Note: the PDK is modified. The flow below ran on ASAP7 with modified .lib files, in which the cells' delays, pin capacitances and power were randomly rescaled. The results are therefore not those of the original ASAP7. The other PDK files (.lef, .gds, wire RC) are unchanged.

==> config.mk <==
export PLATFORM = asap7
export DESIGN_NAME = tdes_pass_sequencer_flat
export DESIGN_NICKNAME = d
export VERILOG_FILES = /design/src/rtl/tdes_pkg.sv /design/src/rtl/tdes_pass_sequencer_if.sv /design/src/rtl/tdes_pass_select.sv /design/src/rtl/tdes_pass_sequencer.sv /design/src/flat_wrapper.sv
export SDC_FILE = /design/constraint.sdc
export NUM_CORES = 1
export LEC_CHECK = 0
export ABC_AREA = 1
export BUFFER_PORTS_ARGS = -buffer_cell BUFx2_ASAP7_75t_R
export CAP_MARGIN = 30
export CORE_MARGIN = 0.75
export CORE_UTILIZATION = 33
export CORNER = TC
export CTS_CLUSTER_SIZE = 28
export DETAILED_ROUTE_END_ITERATION = 8
export GPL_TIMING_DRIVEN = 0
export PLACE_DENSITY = 0.56
export SYNTH_ARGS = -nofsm -noshare
export SYNTH_HDL_FRONTEND = slang
export SYNTH_HIERARCHICAL = 1
export SYNTH_MINIMUM_KEEP_SIZE = 0
export SYNTH_SLANG_ARGS = --single-unit
export TC_NLDM_LIB_FILES = /design/modified/asap7sc7p5t_AO_RVT_TT_nldm_211120.lib /design/modified/asap7sc7p5t_INVBUF_RVT_TT_nldm_220122.lib /design/modified/asap7sc7p5t_OA_RVT_TT_nldm_211120.lib /design/modified/asap7sc7p5t_SIMPLE_RVT_TT_nldm_211120.lib /design/modified/asap7sc7p5t_SEQ_RVT_TT_nldm_220123.lib
==> constraint.sdc <==
# times in ps, capacitances in fF
create_clock -name HCLK -period 790 [get_ports HCLK]
set_clock_uncertainty 10 [all_clocks]
set_input_delay 79 -clock HCLK [delete_from_list [all_inputs] [get_ports HCLK]]
set_output_delay 79 -clock HCLK [all_outputs]
set_load 0.5 [all_outputs]
==> src/rtl/tdes_pkg.sv <==
// Shared types and constants for the TDES pass sequencer.
package tdes_pkg;

    typedef enum logic [1:0] {
        IDLE   = 2'd0,
        START  = 2'd1,
        WAIT   = 2'd2,
        FINISH = 2'd3
    } state_t;

    typedef logic [1:0]  stage_t;
    typedef logic [63:0] block_t;

    localparam logic   ENCRYPT    = 1'b1;
    localparam logic   DECRYPT    = 1'b0;
    localparam stage_t LAST_STAGE = 2'd2;

endpackage

==> src/rtl/tdes_pass_sequencer_if.sv <==
// Handshake between the pass sequencer (master) and the shared single-DES core (slave).
interface tdes_pass_sequencer_if;
    import tdes_pkg::*;

    logic   core_start;
    logic   core_decrypt;
    block_t core_key;
    block_t core_din;
    logic   core_done;
    block_t core_dout;

    modport master (
        output core_start,
        output core_decrypt,
        output core_key,
        output core_din,
        input  core_done,
        input  core_dout
    );

    modport slave (
        input  core_start,
        input  core_decrypt,
        input  core_key,
        input  core_din,
        output core_done,
        output core_dout
    );

endinterface

==> src/rtl/tdes_pass_select.sv <==
// Key and direction for one TDES pass, as a function of the pass index and operation type.
// Encrypt runs E(k1) D(k2) E(k3); decrypt runs D(k3) E(k2) D(k1). Stage 3 yields zeros.
module tdes_pass_select
    import tdes_pkg::*;
(
    input  stage_t stage,
    input  logic   enc_type,
    input  block_t key1,
    input  block_t key2,
    input  block_t key3,
    output block_t pass_key,
    output logic   pass_decrypt
);

    // Pass schedule lookup; the middle pass always runs opposite to the outer two.
    always_comb begin
        pass_key     = '0;
        pass_decrypt = 1'b0;
        case (stage)
            2'd0: begin
                pass_key     = (enc_type == ENCRYPT) ? key1 : key3;
                pass_decrypt = (enc_type == DECRYPT);
            end
            2'd1: begin
                pass_key     = key2;
                pass_decrypt = (enc_type == ENCRYPT);
            end
            2'd2: begin
                pass_key     = (enc_type == ENCRYPT) ? key3 : key1;
                pass_decrypt = (enc_type == DECRYPT);
            end
            default: ;
        endcase
    end

endmodule

==> src/rtl/tdes_pass_sequencer.sv <==
// Runs one Triple DES operation as three passes through a shared single-DES core.
// Optional build macro: TDES_TIMEOUT_EN adds a per-pass core_done timeout and the error flag.
//
// state  | meaning
// -------+-------------------------------------------------------------
// IDLE   | waiting for enable; last result held on outputData
// START  | core_start pulsed; pass key/direction/input already loaded
// WAIT   | waiting for core_done of the current pass
// FINISH | outputEnable just raised; returns to IDLE next cycle
module tdes_pass_sequencer
    import tdes_pkg::*;
#(
    parameter int TIMEOUT_CYCLES = 64
) (
    input  logic                         HCLK,
    input  logic                         HRESET,
    input  logic                         enable,
    input  logic                         encryptionType,
    input  block_t                       data,
    input  block_t                       key1,
    input  block_t                       key2,
    input  block_t                       key3,
    tdes_pass_sequencer_if.master        core,
    output block_t                       outputData,
    output logic                         outputEnable,
    output logic                         busy,
    output logic                         error
);

    state_t state_q, state_n;
    stage_t stage_q, stage_n;
    logic   enc_q, enc_n;
    block_t key1_q, key1_n, key2_q, key2_n, key3_q, key3_n;
    block_t ckey_q, ckey_n, cdin_q, cdin_n;
    logic   cdec_q, cdec_n;
    block_t odata_q, odata_n;
    logic   oe_q, oe_n;
    logic   busy_q, busy_n;

    // Pass selector sees the raw operands while accepting (pass 0), else the latched set and next pass.
    stage_t sel_stage;
    logic   sel_enc;
    block_t sel_k1, sel_k2, sel_k3;
    block_t sel_key;
    logic   sel_dec;

    assign sel_stage = (state_q == IDLE) ? 2'd0 : stage_q + 2'd1;
    assign sel_enc   = (state_q == IDLE) ? encryptionType : enc_q;
    assign sel_k1    = (state_q == IDLE) ? key1 : key1_q;
    assign sel_k2    = (state_q == IDLE) ? key2 : key2_q;
    assign sel_k3    = (state_q == IDLE) ? key3 : key3_q;

    tdes_pass_select u_pass_select (
        .stage        (sel_stage),
        .enc_type     (sel_enc),
        .key1         (sel_k1),
        .key2         (sel_k2),
        .key3         (sel_k3),
        .pass_key     (sel_key),
        .pass_decrypt (sel_dec)
    );

`ifdef TDES_TIMEOUT_EN
    localparam int TMO_W = $clog2(TIMEOUT_CYCLES + 1);
    // Counter reads k-2 in the k-th cycle after core_start, so this fires in time for
    // error to be visible exactly TIMEOUT_CYCLES cycles after the start pulse.
    localparam logic [TMO_W-1:0] TMO_LAST = TMO_W'(TIMEOUT_CYCLES - 2);
    logic [TMO_W-1:0] tmo_q, tmo_n;
    logic             err_q, err_n;
    assign error = err_q;
`else
    logic unused_tmo;
    assign unused_tmo = ^TIMEOUT_CYCLES;
    assign error      = 1'b0;
`endif

    // Next-state, operand latching and pass loading.
    always_comb begin
        state_n = state_q;
        stage_n = stage_q;
        enc_n   = enc_q;
        key1_n  = key1_q;
        key2_n  = key2_q;
        key3_n  = key3_q;
        ckey_n  = ckey_q;
        cdec_n  = cdec_q;
        cdin_n  = cdin_q;
        odata_n = odata_q;
        oe_n    = oe_q;
        busy_n  = busy_q;
`ifdef TDES_TIMEOUT_EN
        tmo_n   = tmo_q;
        err_n   = err_q;
`endif
        case (state_q)
            IDLE: begin
                if (enable) begin
                    enc_n   = encryptionType;
                    key1_n  = key1;
                    key2_n  = key2;
                    key3_n  = key3;
                    ckey_n  = sel_key;
                    cdec_n  = sel_dec;
                    cdin_n  = data;
                    stage_n = 2'd0;
                    oe_n    = 1'b0;
                    busy_n  = 1'b1;
`ifdef TDES_TIMEOUT_EN
                    err_n   = 1'b0;
`endif
                    state_n = START;
                end
            end
            START: begin
`ifdef TDES_TIMEOUT_EN
                tmo_n = '0;
`endif
                if (stage_q > LAST_STAGE) begin
                    busy_n  = 1'b0;
                    state_n = IDLE;
                end else begin
                    state_n = WAIT;
                end
            end
            WAIT: begin
                if (stage_q > LAST_STAGE) begin
                    busy_n  = 1'b0;
                    state_n = IDLE;
                end else if (core.core_done) begin
                    if (stage_q == LAST_STAGE) begin
                        odata_n = core.core_dout;
                        oe_n    = 1'b1;
                        busy_n  = 1'b0;
                        state_n = FINISH;
                    end else begin
                        cdin_n  = core.core_dout;
                        ckey_n  = sel_key;
                        cdec_n  = sel_dec;
                        stage_n = stage_q + 2'd1;
                        state_n = START;
                    end
                end
`ifdef TDES_TIMEOUT_EN
                else if (tmo_q == TMO_LAST) begin
                    busy_n  = 1'b0;
                    oe_n    = 1'b0;
                    err_n   = 1'b1;
                    state_n = IDLE;
                end else begin
                    tmo_n = tmo_q + 1'b1;
                end
`endif
            end
            FINISH: begin
                state_n = IDLE;
            end
            default: begin
                state_n = IDLE;
            end
        endcase
    end

    // State and datapath registers; reset discards any partial result.
    always_ff @(posedge HCLK or negedge HRESET) begin
        if (!HRESET) begin
            state_q <= IDLE;
            stage_q <= '0;
            enc_q   <= 1'b0;
            key1_q  <= '0;
            key2_q  <= '0;
            key3_q  <= '0;
            ckey_q  <= '0;
            cdec_q  <= 1'b0;
            cdin_q  <= '0;
            odata_q <= '0;
            oe_q    <= 1'b0;
            busy_q  <= 1'b0;
`ifdef TDES_TIMEOUT_EN
            tmo_q   <= '0;
            err_q   <= 1'b0;
`endif
        end else begin
            state_q <= state_n;
            stage_q <= stage_n;
            enc_q   <= enc_n;
            key1_q  <= key1_n;
            key2_q  <= key2_n;
            key3_q  <= key3_n;
            ckey_q  <= ckey_n;
            cdec_q  <= cdec_n;
            cdin_q  <= cdin_n;
            odata_q <= odata_n;
            oe_q    <= oe_n;
            busy_q  <= busy_n;
`ifdef TDES_TIMEOUT_EN
            tmo_q   <= tmo_n;
            err_q   <= err_n;
`endif
        end
    end

    assign core.core_start   = (state_q == START);
    assign core.core_decrypt = cdec_q;
    assign core.core_key     = ckey_q;
    assign core.core_din     = cdin_q;
    assign outputData        = odata_q;
    assign outputEnable      = oe_q;
    assign busy              = busy_q;

endmodule

==> src/flat_wrapper.sv <==
// flat-port wrapper written by rule: the top's interface ports become plain ports
module tdes_pass_sequencer_flat import tdes_pkg::*;
#(
    parameter int TIMEOUT_CYCLES = 64
)
  (HCLK, HRESET, enable, encryptionType, data, key1, key2, key3, outputData, outputEnable, busy, error, core_core_start, core_core_decrypt, core_core_key, core_core_din, core_core_done, core_core_dout);
  tdes_pass_sequencer_if core_i ();
  input  logic HCLK;
  input  logic HRESET;
  input  logic enable;
  input  logic encryptionType;
  input  block_t data;
  input  block_t key1;
  input  block_t key2;
  input  block_t key3;
  output block_t outputData;
  output logic outputEnable;
  output logic busy;
  output logic error;
  output wire logic [$bits(core_i.core_start)-1:0] core_core_start;
  output wire logic [$bits(core_i.core_decrypt)-1:0] core_core_decrypt;
  output wire logic [$bits(core_i.core_key)-1:0] core_core_key;
  output wire logic [$bits(core_i.core_din)-1:0] core_core_din;
  input wire logic [$bits(core_i.core_done)-1:0] core_core_done;
  input wire logic [$bits(core_i.core_dout)-1:0] core_core_dout;
  assign core_core_start = core_i.core_start;
  assign core_core_decrypt = core_i.core_decrypt;
  assign core_core_key = core_i.core_key;
  assign core_core_din = core_i.core_din;
  assign core_i.core_done = core_core_done;
  assign core_i.core_dout = core_core_dout;
  tdes_pass_sequencer #(.TIMEOUT_CYCLES(TIMEOUT_CYCLES)) u_core (.HCLK(HCLK), .HRESET(HRESET), .enable(enable), .encryptionType(encryptionType), .data(data), .key1(key1), .key2(key2), .key3(key3), .core(core_i), .outputData(outputData), .outputEnable(outputEnable), .busy(busy), .error(error));
endmodule
==> asap7_excerpts/config.mk <==
# Some lines of asap7/config.mk
# A value set with ?= is a default, which the design's own settings replace.
export DONT_USE_CELLS          = *x1p*_ASAP7* *xp*_ASAP7*
export DONT_USE_CELLS          += SDF* ICG*
export IO_PLACER_H             ?= M4
export IO_PLACER_V             ?= M5
export PLACE_DENSITY ?= 0.60
export MIN_ROUTING_LAYER       ?= M2
export MIN_CLK_ROUTING_LAYER   ?= M4
export MAX_ROUTING_LAYER       ?= M7
==> asap7_excerpts/tech.lef <==
# Some lines of asap7/lef/asap7_tech_1x_201209.lef
LAYER M1
  TYPE ROUTING ;
  DIRECTION VERTICAL ;
  PITCH 0.036 ;
  WIDTH 0.018 ;
END M1
LAYER M2
  TYPE ROUTING ;
  DIRECTION HORIZONTAL ;
  WIDTH 0.018 ;
  PITCH 0.045 0.036 ;
END M2
LAYER M3
  TYPE ROUTING ;
  DIRECTION VERTICAL ;
  PITCH 0.036 ;
  WIDTH 0.018 ;
END M3
LAYER M4
  TYPE ROUTING ;
  DIRECTION HORIZONTAL ;
  PITCH 0.048 ;
  WIDTH 0.024 ;
END M4
LAYER M5
  TYPE ROUTING ;
  DIRECTION VERTICAL ;
  PITCH 0.048 ;
  WIDTH 0.024 ;
END M5
LAYER M6
  TYPE ROUTING ;
  DIRECTION HORIZONTAL ;
  PITCH 0.064 ;
  WIDTH 0.032 ;
END M6
LAYER M7
  TYPE ROUTING ;
  DIRECTION VERTICAL ;
  PITCH 0.064 ;
  WIDTH 0.032 ;
  TYPE ROUTING ;
  DIRECTION VERTICAL ;
END M7
# Some lines of asap7/lef/asap7sc7p5t_28_R_1x_220121a.lef
SITE asap7sc7p5t
  CLASS CORE ;
  SIZE 0.054 BY 0.270 ;
END asap7sc7p5t
==> asap7_excerpts/setRC.tcl <==
# Some lines of asap7/setRC.tcl
# Resistance in kohm and capacitance in fF, per um of wire. Final timing uses extracted values instead.
set_layer_rc -layer M2 -resistance 4.62311E-02 -capacitance 1.84542E-01
set_layer_rc -layer M3 -resistance 3.63251E-02 -capacitance 1.53955E-01
set_layer_rc -layer M4 -resistance 2.03083E-02 -capacitance 1.89434E-01
set_layer_rc -layer M5 -resistance 1.93005E-02 -capacitance 1.71593E-01
set_layer_rc -layer M6 -resistance 1.18619E-02 -capacitance 1.76146E-01
set_layer_rc -layer M7 -resistance 1.25311E-02 -capacitance 1.47030E-01
set_wire_rc -signal -resistance 3.23151E-02 -capacitance 1.73323E-01
set_wire_rc -clock -resistance 5.13971E-02 -capacitance 1.44549E-01
==> asap7_excerpts/modified/cells.lib <==
/* modified .lib (not the original values) */
/* Excerpt of the modified library that the flow read. It holds, for a selection of cell families,
   the type with the most instances after synthesis (run 1). Some cells of the worst setup path
   after synthesis (run 1) are included. Some of that path's arcs have their delay table, with only
   the index points near the path's slews and loads. Of an arc's conditions, only those that set its
   delay on the path are kept. The other tables are samples, cut to their first index points. Units
   and nominal conditions, the same in each file, are given once. Other cells, attributes and tables
   are omitted. */
/* /design/modified/asap7sc7p5t_AO_RVT_TT_nldm_211120.lib (modified) */
library (asap7sc7p5t_AO_RVT_TT_nldm_211120) {
  delay_model : table_lookup;
  capacitive_load_unit (1,ff);
  leakage_power_unit : "1pW";
  time_unit : "1ps";
  voltage_unit : "1V";
  nom_voltage : 0.7;
  lu_table_template (delay_template_7x7_x1) {
    variable_1 : input_net_transition;
    variable_2 : total_output_net_capacitance;
  }
  power_lut_template (power_template_7x7_x1) {
    variable_1 : input_transition_time;
    variable_2 : total_output_net_capacitance;
  }
  cell (AOI211x1_ASAP7_75t_R) {
    area : 0.17496;
    pin (Y) {
      direction : output;
      function : "(!A1 * !B * !C) + (!A2 * !B * !C)";
      timing () {
        related_pin : "B";
        timing_sense : negative_unate;
        timing_type : combinational;
        when : "(!A1 * A2 * !C)";
        cell_fall (delay_template_7x7_x1) {
          index_1 ("10, 20, 40, 80");
          index_2 ("0.72, 1.44");
          values ( \
            "11.3412, 14.1187", \
            "14.8853, 18.0685", \
            "19.9557, 24.283", \
            "26.8516, 32.6936" \
          );
        }
      }
    }
    pin (A1) {
      direction : input;
      capacitance : 0.928128;
    }
    pin (A2) {
      direction : input;
      capacitance : 1.02272;
    }
    pin (B) {
      direction : input;
      capacitance : 0.995159;
    }
    pin (C) {
      direction : input;
      capacitance : 1.08953;
    }
  }
  cell (AOI21x1_ASAP7_75t_R) {
    area : 0.11664;
    leakage_power () {
      value : 101.567;
    }
    pin (Y) {
      direction : output;
      function : "(!A1 * !B) + (!A2 * !B)";
      internal_power () {
        related_pin : "B";
        when : "(!A1 * !A2)";
        rise_power (power_template_7x7_x1) {
          index_1 ("5, 10");
          index_2 ("0.36, 0.72");
          values ( \
            "0.235901, 0.239572", \
            "0.230558, 0.235124" \
          );
        }
      }
    }
    pin (A1) {
      direction : input;
      capacitance : 1.25715;
    }
    pin (A2) {
      direction : input;
      capacitance : 1.08852;
    }
    pin (B) {
      direction : input;
      capacitance : 1.28184;
    }
  }
}
/* /design/modified/asap7sc7p5t_INVBUF_RVT_TT_nldm_220122.lib (modified) */
library (asap7sc7p5t_INVBUF_RVT_TT_nldm_211120) {
  lu_table_template (delay_template_7x7_x1) {
    variable_1 : input_net_transition;
    variable_2 : total_output_net_capacitance;
  }
  cell (BUFx2_ASAP7_75t_R) {
    area : 0.0729;
    leakage_power () {
      value : 126.876;
    }
    pin (Y) {
      direction : output;
      function : "A";
    }
    pin (A) {
      direction : input;
      capacitance : 0.715934;
    }
  }
  cell (BUFx4f_ASAP7_75t_R) {
    area : 0.11664;
    pin (Y) {
      direction : output;
      function : "A";
      timing () {
        related_pin : "A";
        timing_sense : positive_unate;
        timing_type : combinational;
        cell_rise (delay_template_7x7_x1) {
          index_1 ("40, 80, 160");
          index_2 ("2.88, 5.76, 11.52");
          values ( \
            "31.3341, 35.333, 42.518", \
            "39.6119, 43.6943, 50.8824", \
            "50.5031, 54.9423, 62.2845" \
          );
        }
      }
    }
    pin (A) {
      direction : input;
      capacitance : 1.34561;
    }
  }
  cell (INVx1_ASAP7_75t_R) {
    area : 0.04374;
    leakage_power () {
      value : 32.7416;
    }
    pin (Y) {
      direction : output;
      function : "!A";
      timing () {
        related_pin : "A";
        timing_sense : negative_unate;
        timing_type : combinational;
        cell_rise (delay_template_7x7_x1) {
          index_1 ("5, 10");
          index_2 ("0.72, 1.44, 2.88");
          values ( \
            "11.4659, 16.3365, 25.8553", \
            "14.4409, 19.2824, 28.7394" \
          );
        }
      }
    }
    pin (A) {
      direction : input;
      capacitance : 0.663323;
    }
  }
}
/* /design/modified/asap7sc7p5t_OA_RVT_TT_nldm_211120.lib (modified) */
library (asap7sc7p5t_OA_RVT_TT_nldm_211120) {
  lu_table_template (delay_template_7x7_x1) {
    variable_1 : input_net_transition;
    variable_2 : total_output_net_capacitance;
  }
  cell (OA21x2_ASAP7_75t_R) {
    area : 0.10206;
    leakage_power () {
      value : 167.153;
    }
    pin (Y) {
      direction : output;
      function : "(A1 * B) + (A2 * B)";
    }
    pin (A1) {
      direction : input;
      capacitance : 0.604606;
    }
    pin (A2) {
      direction : input;
      capacitance : 0.637531;
    }
    pin (B) {
      direction : input;
      capacitance : 0.624193;
    }
  }
  cell (OAI21x1_ASAP7_75t_R) {
    area : 0.11664;
    pin (Y) {
      direction : output;
      function : "(!A1 * !A2) + (!B)";
      timing () {
        related_pin : "B";
        timing_sense : negative_unate;
        timing_type : combinational;
        when : "(!A1 * A2)";
        cell_fall (delay_template_7x7_x1) {
          index_1 ("20, 40, 80");
          index_2 ("1.44, 2.88");
          values ( \
            "22.5095, 29.0595", \
            "29.1653, 37.5938", \
            "38.0103, 49.4736" \
          );
        }
      }
    }
    pin (A1) {
      direction : input;
      capacitance : 1.21252;
    }
    pin (A2) {
      direction : input;
      capacitance : 1.03822;
    }
    pin (B) {
      direction : input;
      capacitance : 1.36325;
    }
  }
}
/* /design/modified/asap7sc7p5t_SIMPLE_RVT_TT_nldm_211120.lib (modified) */
library (asap7sc7p5t_SIMPLE_RVT_TT_nldm_211120) {
  lu_table_template (delay_template_7x7_x1) {
    variable_1 : input_net_transition;
    variable_2 : total_output_net_capacitance;
  }
  power_lut_template (power_template_7x7_x1) {
    variable_1 : input_transition_time;
    variable_2 : total_output_net_capacitance;
  }
  cell (AND2x2_ASAP7_75t_R) {
    area : 0.08748;
    pin (Y) {
      direction : output;
      function : "(A * B)";
      timing () {
        related_pin : "B";
        timing_sense : positive_unate;
        timing_type : combinational;
        cell_rise (delay_template_7x7_x1) {
          index_1 ("20, 40");
          index_2 ("1.44, 2.88");
          values ( \
            "33.2443, 38.1831", \
            "40.2761, 45.3356" \
          );
        }
      }
    }
    pin (A) {
      direction : input;
      capacitance : 0.676656;
    }
    pin (B) {
      direction : input;
      capacitance : 0.736851;
    }
  }
  cell (AND3x1_ASAP7_75t_R) {
    area : 0.08748;
    leakage_power () {
      value : 115.874;
    }
    pin (Y) {
      direction : output;
      function : "(A * B * C)";
    }
    pin (A) {
      direction : input;
      capacitance : 0.825657;
    }
    pin (B) {
      direction : input;
      capacitance : 0.774221;
    }
    pin (C) {
      direction : input;
      capacitance : 0.773206;
    }
  }
  cell (NAND2x1_ASAP7_75t_R) {
    area : 0.08748;
    leakage_power () {
      value : 55.6537;
    }
    pin (Y) {
      direction : output;
      function : "(!A) + (!B)";
    }
    pin (A) {
      direction : input;
      capacitance : 1.17832;
    }
    pin (B) {
      direction : input;
      capacitance : 1.17849;
    }
  }
  cell (NAND2x2_ASAP7_75t_R) {
    area : 0.1458;
    pin (Y) {
      direction : output;
      function : "(!A) + (!B)";
      timing () {
        related_pin : "A";
        timing_sense : negative_unate;
        timing_type : combinational;
        cell_rise (delay_template_7x7_x1) {
          index_1 ("20, 40");
          index_2 ("1.44, 2.88");
          values ( \
            "24.5644, 29.3433", \
            "33.2689, 39.6949" \
          );
        }
      }
    }
    pin (A) {
      direction : input;
      capacitance : 2.28724;
    }
    pin (B) {
      direction : input;
      capacitance : 2.42703;
    }
  }
  cell (NOR2x1_ASAP7_75t_R) {
    area : 0.08748;
    leakage_power () {
      value : 49.2377;
    }
    pin (Y) {
      direction : output;
      function : "(!A * !B)";
      internal_power () {
        related_pin : "B";
        rise_power (power_template_7x7_x1) {
          index_1 ("5, 10, 20");
          index_2 ("0.72, 1.44");
          values ( \
            "0.289663, 0.29534", \
            "0.280479, 0.289215", \
            "0.274174, 0.278828" \
          );
        }
      }
    }
    pin (A) {
      direction : input;
      capacitance : 1.34182;
    }
    pin (B) {
      direction : input;
      capacitance : 1.36302;
    }
  }
  cell (NOR2x2_ASAP7_75t_R) {
    area : 0.1458;
    pin (Y) {
      direction : output;
      function : "(!A * !B)";
      timing () {
        related_pin : "A";
        timing_sense : negative_unate;
        timing_type : combinational;
        cell_rise (delay_template_7x7_x1) {
          index_1 ("40, 80, 160");
          index_2 ("11.52, 23.04, 46.08");
          values ( \
            "54.5602, 86.1139, 149.262", \
            "67.6185, 101.233, 164.298", \
            "86.0542, 126.687, 194.153" \
          );
        }
      }
    }
    pin (A) {
      direction : input;
      capacitance : 2.58726;
    }
    pin (B) {
      direction : input;
      capacitance : 2.74811;
    }
  }
  cell (OR2x2_ASAP7_75t_R) {
    area : 0.08748;
    leakage_power () {
      value : 81.1004;
    }
    pin (Y) {
      direction : output;
      function : "(A) + (B)";
      timing () {
        related_pin : "A";
        timing_sense : positive_unate;
        timing_type : combinational;
        cell_rise (delay_template_7x7_x1) {
          index_1 ("5, 10, 20");
          index_2 ("1.44, 2.88, 5.76");
          values ( \
            "31.7732, 37.5668, 47.9308", \
            "34.8027, 40.6237, 50.9925", \
            "40.5855, 46.3313, 56.6958" \
          );
        }
      }
    }
    pin (A) {
      direction : input;
      capacitance : 0.613128;
    }
    pin (B) {
      direction : input;
      capacitance : 0.630124;
    }
  }
  cell (TIEHIx1_ASAP7_75t_R) {
    area : 0.04374;
    leakage_power () {
      value : 0.806686;
    }
    pin (H) {
      direction : output;
      function : "1";
    }
  }
}
/* /design/modified/asap7sc7p5t_SEQ_RVT_TT_nldm_220123.lib (modified) */
library (asap7sc7p5t_SEQ_RVT_TT_nldm_220123) {
  lu_table_template (delay_template_7x7) {
    variable_1 : input_net_transition;
    variable_2 : total_output_net_capacitance;
  }
  power_lut_template (passive_power_template_7x1) {
    variable_1 : input_transition_time;
  }
  cell (DFFASRHQNx1_ASAP7_75t_R) {
    area : 0.37908;
    leakage_power () {
      value : 334.724;
    }
    pin (QN) {
      direction : output;
      function : "IQN";
      timing () {
        related_pin : "CLK";
        timing_sense : non_unate;
        timing_type : rising_edge;
        cell_rise (delay_template_7x7) {
          index_1 ("5, 10");
          index_2 ("2.88, 5.76");
          values ( \
            "87.7522, 106.797", \
            "90.086, 109.132" \
          );
        }
      }
    }
    pin (CLK) {
      direction : input;
      capacitance : 0.435125;
      internal_power () {
        when : "(!D * !RESETN * !SETN * !QN)";
        rise_power (passive_power_template_7x1) {
          index_1 ("5, 10, 20");
          values ( \
            "0.213611, 0.211286, 0.207382" \
          );
        }
      }
    }
    pin (D) {
      direction : input;
      capacitance : 0.527978;
    }
    pin (RESETN) {
      direction : input;
      capacitance : 0.695403;
    }
    pin (SETN) {
      direction : input;
      capacitance : 1.01468;
    }
    ff (IQN,IQNN) {
      clear : "!SETN";
      clocked_on : "CLK";
      next_state : "!D";
      preset : "!RESETN";
    }
  }
}
The following results are with the modified .lib, not the original.
# Use of the excerpt's cells after synthesis (run 1)
[synth_cell_usage]
columns = ["lib_cell", "count", "area_um2"]
rows = [
  ["NOR2x1", 583, 51.001],
  ["AOI21x1", 394, 45.956],
  ["DFFASRHQNx1", 392, 148.599],
  ["INVx1", 392, 17.146],
  ["AOI211x1", 193, 33.767],
  ["BUFx2", 161, 11.737],
  ["AND3x1", 68, 5.949],
  ["AND2x2", 66, 5.774],
  ["OA21x2", 65, 6.634],
  ["OAI21x1", 63, 7.348],
  ["NAND2x1", 50, 4.374],
  ["NAND2x2", 21, 3.062],
  ["BUFx4f", 6, 0.700],
  ["NOR2x2", 1, 0.146],
  ["OR2x2", 1, 0.087],
  ["TIEHIx1", 1, 0.044],
  ["types not in the excerpt (13)", 490, 45.912],
  ["all cells", 2947, 388.236],
]

# Worst setup path after synthesis (run 1), arc by arc
# No wires, ideal clock.
[synth_launch]
path_type = "flip-flop to flip-flop"
launch_clk_at_ps = 0.0
[synth_path_arcs]
columns = ["lib_cell", "arc", "edge_in_out", "input_slew_ps", "output_load_fF", "arc_delay_ps"]
rows = [
  ["DFFASRHQNx1", "CLK -> QN", "rise -> rise", 0.0, 4.42, 95.6],
  ["BUFx4f", "A -> Y", "rise -> rise", 70.4, 10.73, 47.9],
  ["AND2x2", "B -> Y", "rise -> rise", 33.9, 2.28, 41.1],
  ["BUFx3", "A -> Y", "rise -> rise", 22.0, 7.16, 34.7],
  ["BUFx2", "A -> Y", "rise -> rise", 29.7, 12.26, 55.7],
  ["BUFx2", "A -> Y", "rise -> rise", 67.4, 7.80, 54.7],
  ["NOR2x1", "B -> Y", "rise -> fall", 45.7, 4.86, 48.8],
  ["NOR2x2", "A -> Y", "fall -> rise", 72.3, 15.11, 75.5],
  ["BUFx6f", "A -> Y", "rise -> rise", 106.3, 13.61, 50.7],
  ["OAI21x1", "B -> Y", "rise -> fall", 31.2, 2.20, 30.2],
  ["NAND2x2", "A -> Y", "fall -> rise", 35.5, 0.98, 29.4],
  ["AOI211x1", "B -> Y", "rise -> fall", 28.3, 1.28, 19.8],
  ["AOI21x1", "B -> Y", "fall -> rise", 41.9, 0.53, 20.7],
]
[synth_capture]
arrival_time_ps = 604.8
required_time_ps = 742.7
slack_ps = 137.9

The following results are with the modified .lib, not the original.
==> results of run 1 <==
## timing repair
| item | 4_1_cts | 5_1_grt |
|---|---|---|
| cloned | 0 | 0 |
| hold endpoints to repair | 500 | 1 |
| hold buffers | 685 | 1 |
| setup endpoints to repair | 41 | 44 |
| setup buffers | 3 | 0 |
| resized for setup | 0 | 1 |
## report_power, final
| part | leakage [nW] | internal [mW] | total [mW] | switching (mW) |
|---|---|---|---|---|
| Clock | 11.5 | 0.168 | 0.400 | 0.232 |
| Sequential | 81.9 | 0.827 | 1.08 | 0.257 |
| Combinational | 226 | 1.30 | 3.42 | 2.12 |
| Total | 320 | 2.30 | 4.91 | 2.61 |
## cells in the mapped netlist
| library cell | n |
|---|---|
| NOR2x1 | 583 |
| AOI21x1 | 394 |
| DFFASRHQNx1 | 392 |
| INVx1 | 392 |
| AO21x1 | 391 |
| AOI211x1 | 193 |
| BUFx2 | 161 |
| AND3x1 | 68 |
| AND2x2 | 66 |
| OA21x2 | 65 |
| OAI21x1 | 63 |
| BUFx3 | 53 |
| NAND2x1 | 50 |
| BUFx6f | 29 |
| NAND2x2 | 21 |
| BUFx4f | 6 |
| BUFx12f | 5 |
| INVx2 | 3 |
| NAND3x2 | 2 |
| AO221x1 | 1 |
| AOI22x1 | 1 |
| BUFx8 | 1 |
| INVx3 | 1 |
| INVx4 | 1 |
| INVx5 | 1 |
| NOR2x2 | 1 |
| OR2x2 | 1 |
| TIEHIx1 | 1 |
| TIELOx1 | 1 |
## worst max-delay path, stage by stage, from the launching register on
cell and delay [ps]:
DFFASRHQNx1 110, INVx2 50, NAND2x1 89, BUFx2 72, BUFx2 62, AOI21x1 57, INVx4 40, BUFx12f 39
BUFx6f 35, AND3x1 42, AOI21x1 20, NAND2x2 27, AOI211x1 23, AOI21x1 23
## kinds of logic after synthesis
logic type	after synthesis	synth area share
flip-flops	392	0.383
AND/OR/NAND/NOR	792	0.183
buffers and inverters	653	0.104
AO/OA/AOI/OAI	1108	0.330
other	2	0.000225
## stage by stage
step                      power, mW  instance area (um2)  hold WS [ps]  utilization  worst slack (ps)
after floorplan                3.76                  405          40.4            -               138
after global placement         4.37                  452          69.2        0.388              -194
after detailed placement       4.38                  455          69.2        0.390             -4.59
after CTS                      4.92                  514        0.0175        0.441              7.03
after global routing           5.12                  514         0.629        0.441              6.35
final                          4.91                  514          6.80        0.441              38.3
## routing by layer
layer | vias up | wire length, um
M7 | - | 0
M6 | 0 | 0
M5 | 0 | 335
M4 | 272 | 1240
M3 | 1879 | 6040
M2 | 18488 | 4970
M1 | 12435 | -
## state kept, by name, indices dropped and copies added, names as in the netlist
signal	count
u_core/busy	1
u_core/core.core_decrypt	1
u_core/core.core_din	64
u_core/core.core_key	64
u_core/enc_q	1
u_core/key1_q	64
u_core/key2_q	64
u_core/key3_q	64
u_core/outputData	64
u_core/outputEnable	1
u_core/stage_q	2
u_core/state_q	2
## placed cells by master (no fill, tap or decap), types with 2 or more instances in the layout
cell type / instances
INVx1: 394
AND2x2: 66
AO21x1: 391
NOR2x2: 2
NAND2x1: 50
INVx5: 4
AOI21x1: 394
AOI211x1: 193
BUFx16f: 20
BUFx2: 1365
BUFx6f: 30
OA21x2: 65
INVx3: 3
AND3x1: 68
BUFx24: 6
DFFASRHQNx1: 392
NAND2x2: 21
BUFx12f: 5
INVx4: 3
INVx2: 5
BUFx4f: 6
TIEHIx1: 392
BUFx3: 55
BUFx5: 2
NOR2x1: 582
BUFx8: 5
OAI21x1: 63
NAND3x2: 2
## final cells by class
type	instances	area, um2
Fill cell	6368	653
Multi-Input combinational cell	1900	199
Sequential cell	392	149
Timing Repair Buffer	1215	91.0
Buffer	254	22.7
Inverter	398	17.6
Tie cell	393	17.2
Tap cell	316	9.21
Clock buffer	26	7.38
Clock inverter	12	1.15
## path summary, 6_finish.rpt
kind	cells after the start	startpoint	slack, ps	endpoint
min in group asynchronous	5	HRESET	23	u_core/key2_q[18]
hold reg to reg	1	u_core/core.core_key[26]	68	u_core/core.core_key[26]
max in group asynchronous	7	HRESET	485	u_core/core.core_din[13]
hold / removal	4	core_core_dout[0]	7	u_core/outputData[0]
setup reg to reg	13	u_core/stage_q[1]	38	u_core/core.core_key[52]
setup / recovery	13	u_core/stage_q[1]	38	u_core/core.core_key[52]
==> out/metrics.cfg, run 1 <==
[sta]
drv_slew=0
rsz0062_at_grt=no
slew_headroom=0.397
hold_viol=0
finalCriticalPeriod_ps=752
worstMarginPinSlew_ps=193
fin_tns_setup_ps=0
max_freq_mhz=1330
setup_viol=0
finalCritPeriodShare=0.951

[floorplanning]
die-area_um2=1280
die_h_um=35.8
fp-row-count=126
core-area_um2=1170
die_w_um=35.8
start_util=0.333
pin_count=522

[global_route]
grt_overflow_total=0
grt_pass1_wl_um=18400
grt_pass1_vias=30670
m2_usage=0.276
grt-busiest-layer=M2
grt_usage=0.116
grt_max_degree=80
grt_use_m3=0.237
grt_use_m4=0.0342

[logic_synthesis]
yosysSeqAreaShare=0.383
syn_avg_cell_area_um2=0.132
yosys-top-cells-area=DFFASRHQNx1, NOR2x1, AOI21x1
ys_types=29
yosys.area.top_type=DFFASRHQNx1
ys_seq_elements=392
netlist_instances=2947
synth_top_cell_area_share=0.383
netlist_area_um2=388
yosys_warnings=34

[power_and_ir_drop]
ir_drop_uv=3650
p_leak_nw=320
pwr_density_cell_nw_per_um2=9540

[critical_path]
arrival_ps=833
crit_fanout=10
worstSetupPathType=reg -> reg
critical_path_required_ps=872
endpoint_kind=flip-flop
cp-start-kind=flip-flop

[cts]
clk_pin_slew_ps=22
root_buffer=BUFx8
numCtsBuffers=22
ctsLongestPathBuffers=3
clk_latency_ps=126
cts_sinks=392
htree_levels=1
cts_tree=done

[place]
port-buffer-count=520
gp_congestion=0.580
hpwl_um=9430
placedCellCount=4180

[cells_and_area]
areaGrowthSynthToFinish_pct=32.4
final_layout_size_suffix_gt1_frac=0.363
n_antenna_cell=0
final_cells=4906
final_nets=4901

[routing]
routedWlPerCell_um=2.56
post-route-drc-count=0
wirelength_um=12600
drtPass1Iterations=4
first_iter_violations=517
ant_nets=0
drt-vias-per-instance=6.74
via_count=33074

[job]
drv_cap=0

[outcome]
status=completed

[min_path]
min_path_type=in -> reg

(Power assumes the default switching activity.)
==> run 2, diff against run 1 <==
--- a/config.mk
+++ b/config.mk
@@ -7,13 +7,14 @@
 export LEC_CHECK = 0
 export ABC_AREA = 1
 export BUFFER_PORTS_ARGS = -buffer_cell BUFx2_ASAP7_75t_R
-export CAP_MARGIN = 30
+export CAP_MARGIN = 20
 export CORE_MARGIN = 0.75
 export CORE_UTILIZATION = 33
 export CORNER = TC
 export CTS_CLUSTER_SIZE = 28
 export DETAILED_ROUTE_END_ITERATION = 8
 export GPL_TIMING_DRIVEN = 0
+export MAX_ROUTING_LAYER = M5
 export PLACE_DENSITY = 0.56
 export SYNTH_ARGS = -nofsm -noshare
 export SYNTH_HDL_FRONTEND = slang
The following results are with the modified .lib, not the original.
==> run 2 against run 1 <==
Effect of this change:
- wire length is 0.15% higher
- combinational power hardly changed
- worst hold slack better by 0.75 ps
- maximum frequency is 0.10% higher
- sequential share of layout area hardly changed
- largest cell class unchanged
==> out/metrics.cfg, run 2 (synthesized netlist as in run 1, its figures left out) <==
[outcome]
status=completed

[sta]
finalCritPeriodShare=0.950  ; -0.000984
hold_viol=0  ; unchanged
max_freq_mhz=1330  ; +0.10%
finalCriticalPeriod_ps=751  ; -0.778 ps
setup_viol=0  ; unchanged
slew_headroom=0.384  ; -0.0133
fin_tns_setup_ps=0  ; unchanged
worstMarginPinSlew_ps=197  ; +4.26 ps
rsz0062_at_grt=no
drv_slew=0  ; unchanged

[cells_and_area]
final_cells=4908  ; +0.041%
final_layout_size_suffix_gt1_frac=0.364  ; about the same
n_antenna_cell=0  ; unchanged
final_common_cell=BUFx2
stdcell_area_um2=514  ; about the same
final_cell_mix=BUFx2, NOR2x1, INVx1, AOI21x1
final_nets=4903  ; +0.041%
areaGrowthSynthToFinish_pct=32.4  ; about the same

[place]
placedCellCount=4180  ; unchanged
placed_area_um2=455  ; unchanged
port-buffer-count=520  ; unchanged
gp_congestion=0.632  ; +9.0%
hpwl_um=9430  ; unchanged

[critical_path]
rr_worst_depth=13  ; unchanged
cp-start-kind=flip-flop
worstSetupPathType=reg -> reg
arrival_ps=831  ; -3 ps
r2r-start=u_core/stage_q[1]
endpoint_kind=flip-flop
critical_path_required_ps=870  ; -2 ps
crit_fanout=10  ; unchanged
critPathLaunch=u_core/stage_q[1]

[global_route]
grt_pass1_vias=30575  ; -0.31%
grt_usage=0.151  ; +0.0352
grt_max_degree=80  ; unchanged
grt_pass1_wl_um=18400  ; +0.14%
grt_overflow_total=0  ; unchanged

[floorplanning]
die_w_um=35.8  ; unchanged
core-area_um2=1170  ; unchanged
die_h_um=35.8  ; unchanged
fp-row-count=126  ; unchanged
die-area_um2=1280  ; unchanged
pin_count=522  ; unchanged
start_util=0.333  ; unchanged

[cts]
cts_sinks=392  ; unchanged
cts_tree=done
htree_levels=1  ; unchanged
clk_pin_slew_ps=22  ; about the same
ctsLongestPathBuffers=3  ; unchanged
clk_latency_ps=125  ; about the same
numCtsBuffers=22  ; unchanged
root_buffer=BUFx8

[routing]
routedWlPerCell_um=2.57  ; +0.11%
first_iter_violations=576  ; +11%
ant_nets=0  ; unchanged
drt-vias-per-instance=6.70  ; -0.54%
drtPass1Iterations=5  ; +1
post-route-drc-count=0  ; unchanged
wirelength_um=12600  ; +0.15%
via_count=32908  ; -0.50%

[power_and_ir_drop]
pwr_density_cell_nw_per_um2=9550  ; about the same
total_power_mw=4.91  ; +0.10%
p_leak_nw=320  ; about the same
ir_drop_uv=3660  ; +0.34%

[job]
drv_cap=0  ; unchanged

[min_path]
min_path_type=in -> reg
hold_depth=4  ; unchanged
min_from=core_core_dout[0]

run 2: cell types whose count changed in the layout (fill, tap and decap cells not counted), sizes merged:
| cell | change |
|---|---|
| BUF | +2 |
run 2: area by class of cell:
cell class | instances | area [um2]
fill | 6368 | 652
inverter | 398 | 17.6
tie | 393 | 17.2
sequential | 392 | 149
timing repair buffer | 1217 | 91.1
clock buffer | 26 | 7.38
clock inverter | 12 | 1.15
multi-input combinational | 1900 | 199
tap | 316 | 9.21
buffer | 254 | 22.7
run 2: worst paths after layout:
check | end | slack (ps)
hold / removal | u_core/outputData[0] | 8
min in group asynchronous | u_core/key2_q[14] | 21
setup reg to reg | u_core/core.core_key[42] | 39
max in group asynchronous | u_core/core.core_din[13] | 483
setup / recovery | u_core/core.core_key[42] | 39
hold reg to reg | u_core/core.core_key[53] | 68
run 2: metrics by stage:
step                 util  hold WS (ps)  worst slack (ps)
global route        0.441         0.264              6.48
floorplan               -          40.4               138
global placement    0.388          69.2              -194
CTS                 0.441        0.0211              6.83
detailed placement  0.390          69.3             -4.79
finish              0.441          7.55              39.1
run 2: timing repair:
item	4_1_cts	5_1_grt
gates cloned	0	0
gates resized for setup	0	1
setup buffers	3	0
hold endpoints to repair	501	1
endpoints found under the setup margin	41	48
hold buffers	687	1
run 2: power by group:
part | switching (mW) | internal (mW) | leakage, nW | total, mW
sequential | 0.256 | 0.827 | 81.9 | 1.08
combinational | 2.12 | 1.30 | 227 | 3.43
clock | 0.232 | 0.168 | 11.5 | 0.400
total | 2.61 | 2.30 | 320 | 4.91
run 2: critical path, cell delays in order (launching register included):
cell and delay [ps]:
DFFASRHQNx1 111, INVx2 50, NAND2x1 88, BUFx2 72
BUFx2 62, AOI21x1 57, INVx4 41, BUFx12f 39
BUFx6f 35, AND3x1 42, AOI21x1 16, NAND2x1 29
AOI211x1 25, AOI21x1 22
run 2: layer usage:
layer / global-route usage / vias up / routed length, um
M1: - / 12439 / -
M2: 0.280 / 18430 / 5090
M3: 0.236 / 1773 / 6030
M4: 0.0314 / 266 / 1140
M5: 0.0197 / 0 / 342
M6: - / 0 / 0
M7: - / - / 0
==> run 3, diff against run 2 <==
--- a/config.mk
+++ b/config.mk
@@ -9,13 +9,14 @@
 export BUFFER_PORTS_ARGS = -buffer_cell BUFx2_ASAP7_75t_R
 export CAP_MARGIN = 20
 export CORE_MARGIN = 0.75
-export CORE_UTILIZATION = 33
+export CORE_UTILIZATION = 45
 export CORNER = TC
 export CTS_CLUSTER_SIZE = 28
 export DETAILED_ROUTE_END_ITERATION = 8
 export GPL_TIMING_DRIVEN = 0
 export MAX_ROUTING_LAYER = M5
-export PLACE_DENSITY = 0.56
+export PLACE_DENSITY = 0.71
+export RECOVER_POWER = 100
 export SYNTH_ARGS = -nofsm -noshare
 export SYNTH_HDL_FRONTEND = slang
 export SYNTH_HIERARCHICAL = 1
The following results are with the modified .lib, not the original.
==> run 3 against run 2 <==
Effect of this change:
- critical path type unchanged
- global-route usage increased by 3.3 points
- clock power decreased by 5.5%
- core utilization increased by 14 points
- non-clock buffer count decreased by 114
- the run now ends with slew limit unresolved
==> out/metrics.cfg, run 3 (synthesized netlist as in run 1, its figures left out) <==
[cells_and_area]
n_antenna_cell=0  ; unchanged
final_cell_mix=BUFx2, NOR2x1, INVx1, AOI21x1
final_nets=4787  ; -2.4%
final_layout_size_suffix_gt1_frac=0.346  ; -0.0178
final_common_cell=BUFx2
fillers=4525  ; -29%
areaGrowthSynthToFinish_pct=28.9

[floorplanning]
fp-row-count=108  ; -14%
die_h_um=30.9  ; -14%
pin_count=522  ; unchanged
die_w_um=30.9  ; -14%
die-area_um2=953  ; -26%
start_util=0.454  ; +0.121
core-area_um2=855  ; -27%

[global_route]
grt_overflow_total=0  ; unchanged
grt_use_m3=0.302  ; +0.0656
m2_usage=0.330  ; +0.0496
grt-busiest-layer=M2
grt_pass1_wl_um=17200  ; -6.5%
grt_use_m4=0.0341  ; +0.00270
grt_pass1_vias=30435  ; -0.46%
grt_usage=0.185  ; +0.0335
grt_max_degree=87  ; +8.8%

[job]
drv_cap=0  ; unchanged

[place]
hpwl_um=8510  ; -9.7%
gp_congestion=0.679  ; +7.4%
port-buffer-count=520  ; unchanged
pre_cts_slack_ps=1.90  ; +6.69 ps

[sta]
worstMarginPinSlew_ps=471  ; +273 ps
setup_viol=0  ; unchanged
fin_tns_setup_ps=0  ; unchanged
rsz0062_at_grt=no
finalCritPeriodShare=0.965  ; +0.0145
drv_slew=363  ; +363
hold_ws_ps=6.04  ; -1.51 ps
max_freq_mhz=1310  ; -1.5%
slew_headroom=-0.470  ; -0.854
setup_ws_ps=27.6  ; -11.5 ps
finalCriticalPeriod_ps=762  ; +11.5 ps
hold_viol=0  ; unchanged

[critical_path]
worstSetupPathType=reg -> reg
crit_fanout=10  ; unchanged
critical_path_required_ps=875  ; +5 ps
rrSetupSlack_ps=28  ; -11 ps
cp-start-kind=flip-flop
endpoint_kind=flip-flop
arrival_ps=847  ; +16 ps

[outcome]
status=finished with violations
violations=slew limit

[power_and_ir_drop]
total_power_mw=4.76  ; -3.0%
pwr_density_cell_nw_per_um2=9520  ; -0.33%
ir_drop_uv=3570  ; -2.5%
p_leak_nw=305  ; -4.6%

[routing]
first_iter_violations=681  ; +18%
routedWlPerCell_um=2.43  ; -5.2%
wl_m3_um=5780  ; -4.1%
via_count=32962  ; +0.16%
ant_nets=0  ; unchanged
wirelength_um=11600  ; -8.3%
drtPass1Iterations=4  ; -1
wl_m2_um=4130  ; -19%
post-route-drc-count=0  ; unchanged
drt-vias-per-instance=6.94  ; +3.6%
wl_m4_um=1330  ; +16%

[cts]
ctsLongestPathBuffers=3  ; unchanged
clk_latency_ps=124  ; about the same
clk_pin_slew_ps=26  ; +4 ps
htree_levels=1  ; unchanged
cts_tree=done
root_buffer=BUFx8
numCtsBuffers=20  ; -9.1%
cts_sinks=392  ; unchanged

[min_path]
min_path_type=in -> reg

==> run 3: cell types whose count changed in the layout (fill, tap and decap cells not counted), sizes merged <==
cell  change
INV       -1
BUF     -115
==> run 3: path summary, 6_finish.rpt <==
kind	start	to	depth (start not counted)
worst max-delay path	u_core/stage_q[1]	u_core/core.core_key[20]	13
worst min-delay path	key3[2]	u_core/key3_q[2]	4
worst max register to register	u_core/stage_q[1]	u_core/core.core_key[20]	13
worst min register to register	u_core/core.core_key[44]	u_core/core.core_key[44]	1
max in group asynchronous	HRESET	u_core/core.core_din[17]	6
min in group asynchronous	HRESET	u_core/key2_q[10]	5
==> run 3: through the flow <==
stage / instances / area (um2) / utilization
2_1_floorplan: 3338 / 405 / -
3_3_place_gp: 4129 / 451 / 0.528
3_5_place_dp: 4134 / 453 / 0.530
4_1_cts: 4746 / 504 / 0.589
5_1_grt: 4747 / 500 / 0.585
6_report: 4747 / 500 / 0.585
==> run 3: worst max-delay path: stages, from the launching register on <==
cell and delay, ps:
DFFASRHQNx1 109, INVx2 47, NAND2x1 88, BUFx2 72, BUFx2 63, AOI21x1 55, INVx4 37, BUFx12f 37
BUFx2 49, AND3x1 52, AOI21x1 16, NAND2x1 30, AOI211x1 25, AOI21x1 24
==> run 3: what timing repair did <==
action | 4_1_cts | 5_1_grt
hold buffers | 573 | 2
endpoints found under the setup margin | 7 | 24
setup buffers | 3 | 0
resized for setup | 0 | 1
endpoints found under the hold margin | 460 | 2
gates cloned | 0 | 0
==> run 3: area by class of cell <==
class,count,area (um2),area share
buffer,254,21.8,0.0435
sequential,392,149,0.297
tie,393,17.2,0.0344
inverter,398,17.5,0.0350
tap,271,7.90,0.0158
timing repair buffer,1103,80.5,0.161
clock inverter,11,1.06,0.00213
clock buffer,25,6.94,0.0139
multi-input combinational,1900,199,0.398
==> run 3: power by group <==
part	internal (mW)	switching [mW]	leakage [nW]	total [mW]
Clock	0.157	0.220	10.7	0.378
Sequential	0.828	0.259	81.9	1.09
Combinational	1.23	2.07	213	3.30
Total	2.21	2.55	305	4.76
==> run 3: routing by layer <==
layer / part of all wire / up-vias
M7: 0 / -
M4: 0.11 / 316
M2: 0.36 / 18066
M5: 0.027 / 0
M3: 0.50 / 2371
M6: 0 / 0
M1: - / 12209
